[src/rtl/mul_unit_if.sv]
// Handshake and result bus between the multiply requester and mul_unit.
// The master issues operands and start; the slave (the multiplier) returns
// busy/done, the product words and the N/Z flags.
interface mul_unit_if;
  logic        start;
  logic        is_long;
  logic        is_signed;
  logic [31:0] a;
  logic [31:0] b;
  logic        busy;
  logic        done;
  logic [31:0] result_lo;
  logic [31:0] result_hi;
  logic        flag_n;
  logic        flag_z;

  modport master (
    output start, is_long, is_signed, a, b,
    input  busy, done, result_lo, result_hi, flag_n, flag_z
  );

  modport slave (
    input  start, is_long, is_signed, a, b,
    output busy, done, result_lo, result_hi, flag_n, flag_z
  );
endinterface

[src/rtl/mul_unit.sv]
// Iterative 32x32 multiplier: one radix-2 shift-add step per cycle over
// 32 cycles. It works on operand magnitudes and negates the 64-bit product
// at the end when a signed long multiply has operands of opposite sign.
//
// state | meaning
// IDLE  | waiting for start
// RUN   | 32 shift-add iterations, busy high
// DONE  | one cycle, done high and results valid; start here is accepted
module mul_unit (
  input  logic        clk,
  input  logic        reset,
  mul_unit_if.slave   bus
);

  typedef enum logic [1:0] {IDLE, RUN, DONE} state_t;

  state_t      state;
  logic [5:0]  count;
  logic [63:0] acc;
  logic [63:0] mcand;
  logic [31:0] mplier;
  logic        long_q;
  logic        neg_q;
  logic        busy_q;
  logic        done_q;
  logic [31:0] lo_q;
  logic [31:0] hi_q;
  logic        n_q;
  logic        z_q;

  logic        use_sign;
  logic [31:0] mag_a;
  logic [31:0] mag_b;
  logic [63:0] acc_next;
  logic [63:0] prod;

  // Signed handling only applies to the long form; plain MUL low word is
  // identical for signed and unsigned operands. -0x80000000 wraps to itself,
  // which is the correct unsigned magnitude.
  assign use_sign = bus.is_signed & bus.is_long;
  assign mag_a    = (use_sign && bus.a[31]) ? (32'd0 - bus.a) : bus.a;
  assign mag_b    = (use_sign && bus.b[31]) ? (32'd0 - bus.b) : bus.b;

  // The last iteration's partial sum feeds the result registers directly,
  // so the product is captured on the same edge that enters DONE.
  assign acc_next = acc + (mplier[0] ? mcand : 64'd0);
  assign prod     = neg_q ? (64'd0 - acc_next) : acc_next;

  assign bus.busy      = busy_q;
  assign bus.done      = done_q;
  assign bus.result_lo = lo_q;
  assign bus.result_hi = hi_q;
  assign bus.flag_n    = n_q;
  assign bus.flag_z    = z_q;

  // Control FSM, shift-add datapath and registered outputs.
  always_ff @(posedge clk) begin
    if (reset) begin
      state  <= IDLE;
      count  <= 6'd0;
      acc    <= 64'd0;
      mcand  <= 64'd0;
      mplier <= 32'd0;
      long_q <= 1'b0;
      neg_q  <= 1'b0;
      busy_q <= 1'b0;
      done_q <= 1'b0;
      lo_q   <= 32'd0;
      hi_q   <= 32'd0;
      n_q    <= 1'b0;
      z_q    <= 1'b0;
    end else begin
      case (state)
        IDLE, DONE: begin
          done_q <= 1'b0;
          if (bus.start) begin
            mcand  <= {32'd0, mag_a};
            mplier <= mag_b;
            acc    <= 64'd0;
            count  <= 6'd0;
            long_q <= bus.is_long;
            neg_q  <= use_sign & (bus.a[31] ^ bus.b[31]);
            busy_q <= 1'b1;
            state  <= RUN;
          end else begin
            state  <= IDLE;
          end
        end
        RUN: begin
          acc    <= acc_next;
          mcand  <= mcand << 1;
          mplier <= mplier >> 1;
          count  <= count + 6'd1;
          if (count == 6'd31) begin
            busy_q <= 1'b0;
            done_q <= 1'b1;
            state  <= DONE;
            lo_q   <= prod[31:0];
            hi_q   <= long_q ? prod[63:32] : 32'd0;
            n_q    <= long_q ? prod[63] : prod[31];
            z_q    <= long_q ? (prod == 64'd0) : (prod[31:0] == 32'd0);
          end
        end
        default: begin
          busy_q <= 1'b0;
          done_q <= 1'b0;
          state  <= IDLE;
        end
      endcase
    end
  end

endmodule

[src/flat_wrapper.sv]
// flat-port wrapper written by rule: the top's interface ports become plain ports
module mul_unit_flat 
  (clk, reset, bus_start, bus_is_long, bus_is_signed, bus_a, bus_b, bus_busy, bus_done, bus_result_lo, bus_result_hi, bus_flag_n, bus_flag_z);
  mul_unit_if bus_i ();
  input  logic clk;
  input  logic reset;
  input wire logic [$bits(bus_i.start)-1:0] bus_start;
  input wire logic [$bits(bus_i.is_long)-1:0] bus_is_long;
  input wire logic [$bits(bus_i.is_signed)-1:0] bus_is_signed;
  input wire logic [$bits(bus_i.a)-1:0] bus_a;
  input wire logic [$bits(bus_i.b)-1:0] bus_b;
  output wire logic [$bits(bus_i.busy)-1:0] bus_busy;
  output wire logic [$bits(bus_i.done)-1:0] bus_done;
  output wire logic [$bits(bus_i.result_lo)-1:0] bus_result_lo;
  output wire logic [$bits(bus_i.result_hi)-1:0] bus_result_hi;
  output wire logic [$bits(bus_i.flag_n)-1:0] bus_flag_n;
  output wire logic [$bits(bus_i.flag_z)-1:0] bus_flag_z;
  assign bus_i.start = bus_start;
  assign bus_i.is_long = bus_is_long;
  assign bus_i.is_signed = bus_is_signed;
  assign bus_i.a = bus_a;
  assign bus_i.b = bus_b;
  assign bus_busy = bus_i.busy;
  assign bus_done = bus_i.done;
  assign bus_result_lo = bus_i.result_lo;
  assign bus_result_hi = bus_i.result_hi;
  assign bus_flag_n = bus_i.flag_n;
  assign bus_flag_z = bus_i.flag_z;
  mul_unit u_core (.clk(clk), .reset(reset), .bus(bus_i));
endmodule
[config.mk]
export PLATFORM = ihp-sg13g2
export DESIGN_NAME = mul_unit_flat
export DESIGN_NICKNAME = d
export VERILOG_FILES = /design/src/rtl/mul_unit_if.sv /design/src/rtl/mul_unit.sv /design/src/flat_wrapper.sv
export SDC_FILE = /design/constraint.sdc
export NUM_CORES = 1
export LEC_CHECK = 0
export BUFFER_PORTS_ARGS = -buffer_cell sg13g2_buf_2
export CORE_UTILIZATION = 63
export CTS_CLUSTER_DIAMETER = 60
export DETAILED_ROUTE_END_ITERATION = 7
export GPL_ROUTABILITY_DRIVEN = 0
export PLACE_DENSITY = 0.89
export SYNTH_ARGS = -nofsm -noshare
export SYNTH_HDL_FRONTEND = slang
export SYNTH_SLANG_ARGS = --single-unit
[constraint.sdc]
create_clock -name clk -period 4.1 [get_ports clk]
set_clock_uncertainty 0.2 [all_clocks]
set_input_delay 1.23 -clock clk [delete_from_list [all_inputs] [get_ports clk]]
set_output_delay 1.23 -clock clk [all_outputs]
set_load 0.01 [all_outputs]
==> run summary <==
* **highest achievable clock rate** 241 MHz
* **number of failing setup endpoints in the final timing report** 1
* **violated checks** negative setup slack
* **vias per std cell** 6.83
* **number of max-fanout violations in the final report** 0
* **CTS Root Cell** sg13g2_buf_8
* **leakage power figure** 1350 nW
* **worst relative slew slack** 78.5%
* **mean routed wirelength per cell** 26.3 um
* **Clock H-tree levels** 3
* **mean instance size in the synthesized netlist** 12.7 um2
* **cell area after synthesis** 38800 um2
* **starting density of the core** 63.8%
* **violation count after the first detailed-route iteration** 2288
* **Yosys warnings** 1
* **count of filler cells inserted in the layout** 2862
* **worst-skew pair later-pin latency** 0.31 ns
* **area added between synthesis and finish** 12.0%
* **startpoint types** register
* **Diodes inserted** 0
* **share of the synthesized area in the top cell type** 30.1%
* **detailed placer's ending HPWL** 70700 um
* **number of distinct library cell variants in the gate-level netlist after synthesis** 43
* **final antenna-violating net count** 0
* **via count** 23800
* **unrepaired setup endpoints after global routing** true
* **Ports** 137
* **total count of max-transition violations in the final report** 0
* **Total GRT Usage** 14.2%
* **quantity of hold-fixing buffers added after cts** 0
* **required arrival time at the worst endpoint** 4.08 ns
* **Chip Width** 283 um
* **largest fanout on the critical path** 7
* **minimum clock period** 4.15 ns
* **cell type with the largest total area after synthesis** sg13g2_dfrbpq_1
* **maximum number of pins on one net before global-route repair** 9
* **number of standard-cell rows in the floorplan** 65
* **deepest clock path buffer count** 3
* **final worst path period share** 101%
* **flops & latches, synth** 238
* **min-delay worst type** reg -> reg
* **number of hold-slack violations in the final timing report** 0
* **outcome** finished with violations
* **Die ar.** 80200 um2
* **data arrival time of the critical path** 4.13 ns
* **slew at the pin with the worst max-slew slack** 0.538 ns
* **Metal4 wire length** 11500 um
* **clock transition at the registers of the reported paths** 0.03 ns
* **Post-Layout Cell Count** 3488
* **highest routing layer actually used** Metal5
* **antenna violations before repair** 0
* **Placeable Area** 60900 um2
* **die extent in y** 283 um
* **max-cap violations** 0
* **type of the worst setup path** reg -> reg
* **Power Dens Cells** 147 nW/um2
* **type of destination of the critical path** register
* **final routed wirelength across all metal layers** 91800 um
* **CTS tree** built
* **first-pass GRT wire length** 141000 um
* **length of routed wiring on Metal2** 42700 um
* **share of the yosys chip area belonging to registers** 30.1%
* **vias in the first global route** 21700
* **length of routed Metal3 wiring** 37200 um
* **well-tap cell count** 0
* **fraction of layout instances using a drive strength above 1** 8.57%
* **detailed-routing iteration count for the pre-antenna-repair pass** 5
* **peak ir drop on the vdd network** 4.98 mV
* **tightest hold margin** 0.0954 ns
* **post-synthesis instance total** 3044
* **DRC** 0
* **number of nets in the final layout** 3538
* **total congestion overflow after global routing** 0
* **clock buffer count from CTS** 46
* **most area-consuming cells after synthesis** sg13g2_dfrbpq_1 (30%), sg13g2_a22oi_1 (6.0%), sg13g2_nand2_1 (6.0%), sg13g2_xnor2_1 (5.9%), sg13g2_o21ai_1 (5.8%)
* **smallest setup slack after layout** -0.0494 ns
* **IO Port Bufs** 136
* **number of clock sinks** 238
* **number of placed cells counting well taps** 3353
## synth_stat cells
| cell type | count |
|---|---|
| sg13g2_a21oi_2 | 4 |
| sg13g2_nand3_1 | 113 |
| sg13g2_a221oi_1 | 53 |
| sg13g2_and2_2 | 1 |
| sg13g2_and2_1 | 64 |
| sg13g2_o21ai_1 | 247 |
| sg13g2_buf_4 | 40 |
| sg13g2_nor3_1 | 73 |
| sg13g2_or4_1 | 14 |
| sg13g2_nor2b_1 | 73 |
| sg13g2_a21o_2 | 2 |
| sg13g2_dfrbpq_1 | 238 |
| sg13g2_nand2_1 | 320 |
| sg13g2_and3_1 | 35 |
| sg13g2_xor2_1 | 97 |
| sg13g2_or2_1 | 39 |
| sg13g2_buf_16 | 5 |
| sg13g2_nor3_2 | 6 |
| sg13g2_nor4_1 | 44 |
| sg13g2_buf_8 | 17 |
| sg13g2_nand2b_1 | 51 |
| sg13g2_tiehi | 1 |
| sg13g2_nor4_2 | 11 |
| sg13g2_buf_2 | 86 |
| sg13g2_xnor2_1 | 157 |
| sg13g2_or3_1 | 19 |
| sg13g2_a22oi_1 | 216 |
| sg13g2_inv_4 | 1 |
| sg13g2_and4_1 | 10 |
| sg13g2_nand3b_1 | 17 |
| sg13g2_buf_1 | 257 |
| sg13g2_nor2_1 | 284 |
| sg13g2_a21oi_1 | 222 |
| sg13g2_mux2_1 | 7 |
| sg13g2_nand4_1 | 41 |
| sg13g2_a21o_1 | 39 |
| sg13g2_inv_2 | 3 |
| sg13g2_nor2_2 | 2 |
| sg13g2_and3_2 | 1 |
| sg13g2_and4_2 | 1 |
| sg13g2_nand2_2 | 7 |
| sg13g2_nor2b_2 | 1 |
| sg13g2_inv_1 | 125 |
## metrics by stage
step	util (%)	setup TNS, ns	setup slack, ns	area, um2	power (mW)
after floorplan	-	0	0.162	40500	3.71
final	71.4	-0.0494	-0.0494	43500	6.40
after global placement	66.5	-0.0608	-0.0340	40500	3.82
after detailed placement	66.5	-1.12	-0.201	40500	3.84
after global routing	71.4	-0.242	-0.227	43500	6.56
after CTS	70.4	0	0.0290	42800	6.35
## worst max-delay path: stages (launching register included)
cell,delay [ns]
sg13g2_dfrbpq_1,0.26
sg13g2_buf_1,0.14
sg13g2_nor2b_1,0.16
sg13g2_a22oi_1,0.16
sg13g2_o21ai_1,0.19
sg13g2_and2_1,0.13
sg13g2_a221oi_1,0.15
sg13g2_buf_2,0.14
sg13g2_or4_1,0.20
sg13g2_and4_1,0.16
sg13g2_or2_1,0.17
sg13g2_nor4_2,0.26
sg13g2_and3_1,0.21
sg13g2_nand4_1,0.11
sg13g2_buf_2,0.14
sg13g2_buf_1,0.10
sg13g2_nor3_1,0.18
sg13g2_o21ai_1,0.14
sg13g2_a221oi_1,0.19
sg13g2_nand4_1,0.17
sg13g2_o21ai_1,0.17
sg13g2_nand4_1,0.15
sg13g2_o21ai_1,0.13
## layer usage
| layer | vias up | global-route usage (%) |
|---|---|---|
| Metal1 | 11200 | - |
| Metal2 | 10800 | 36.4 |
| Metal3 | 1778 | 20.7 |
| Metal4 | 65 | 1.52 |
| Metal5 | - | 0 |
## power breakdown
group          switching [mW]  internal [mW]  total (mW)
clock                   0.832           1.70        2.53
sequential             0.0427           3.21        3.26
combinational           0.404          0.212       0.616
## layout make-up
| class | count | area, um2 | share of cell area [%] |
|---|---|---|---|
| Tie cell | 238 | 1730 | 3.98 |
| Timing Repair Buffer | 545 | 4380 | 10.1 |
| Clock inverter | 14 | 118 | 0.271 |
| Inverter | 129 | 713 | 1.64 |
| Clock buffer | 53 | 2160 | 4.98 |
| Multi-Input combinational cell | 2271 | 22700 | 52.2 |
| Sequential cell | 238 | 11700 | 26.8 |
## what timing repair did
item | CTS | global route
setup endpoints to repair | 7 | 12
setup buffers | 8 | 60
pin swaps | 5 | 45
resized for setup | 7 | 29
## layout by cell type (no fill, tap or decap), types with 6 or more instances in the layout
master           Yosys  routed
sg13g2_nor2_1      284     282
sg13g2_buf_4        40       6
sg13g2_nand3_1     113     113
sg13g2_and2_1       64      64
sg13g2_nor4_2       11      18
sg13g2_tiehi         1     238
sg13g2_o21ai_1     247     247
sg13g2_or4_1        14      14
sg13g2_nor3_1       73      70
sg13g2_buf_2        86     163
sg13g2_nand2_2       7      10
sg13g2_nand2b_1     51      51
sg13g2_a221oi_1     53      53
sg13g2_and4_1       10       9
sg13g2_nor4_1       44      37
sg13g2_a21oi_1     222     222
sg13g2_or2_1        39      39
sg13g2_xor2_1       97      97
sg13g2_buf_8        17      16
sg13g2_inv_4         1       7
sg13g2_nand3b_1     17      17
sg13g2_nor2b_1      73      73
sg13g2_nand4_1      41      41
sg13g2_dfrbpq_1    238     236
sg13g2_or3_1        19      19
sg13g2_and3_1       35      35
sg13g2_buf_1       257     371
sg13g2_a21o_1       39      36
sg13g2_mux2_1        7       7
sg13g2_buf_16        5      42
sg13g2_inv_2         3       8
sg13g2_nand2_1     320     317
sg13g2_inv_1       125     128
sg13g2_nor3_2        6       9
sg13g2_a22oi_1     216     216
sg13g2_xnor2_1     157     157
## final timing paths
kind | start | endpoint | slack (ns) | depth (start not counted)
min reg2reg | u_core.bus.result_lo[20] | u_core.bus.result_lo[20] | 0.1 | 2
max | u_core.mcand[11] | u_core.bus.flag_z | -0.05 | 22
max reg2reg | u_core.mcand[11] | u_core.bus.flag_z | -0.05 | 22
min | u_core.bus.result_lo[20] | u_core.bus.result_lo[20] | 0.1 | 2
## cells by family (layout without fill, tap and decap cells)
family                 after synthesis  in the layout  synth area share, %
other                                1            238               0.0187
buffers and inverters              534            741                 11.8
multiplexers                         7              7                0.327
AO/OA/AOI/OAI                      783            783                 20.5
flip-flops                         238            238                 30.1
AND/OR/NAND/NOR                   1227           1227                 27.8
XOR/XNOR                           254            254                 9.50
## flip-flops by register name, indices dropped and copies added, names as in the netlist
register              count
u_core.neg_q              1
u_core.state              2
u_core.count              6
u_core.bus.done           1
u_core.long_q             1
u_core.bus.result_hi     32
u_core.mplier            32
u_core.bus.flag_z         1
u_core.bus.flag_n         1
u_core.mcand             64
u_core.bus.result_lo     32
u_core.acc               64
u_core.bus.busy           1
Note: power is estimated with default switching activity, not from simulation.
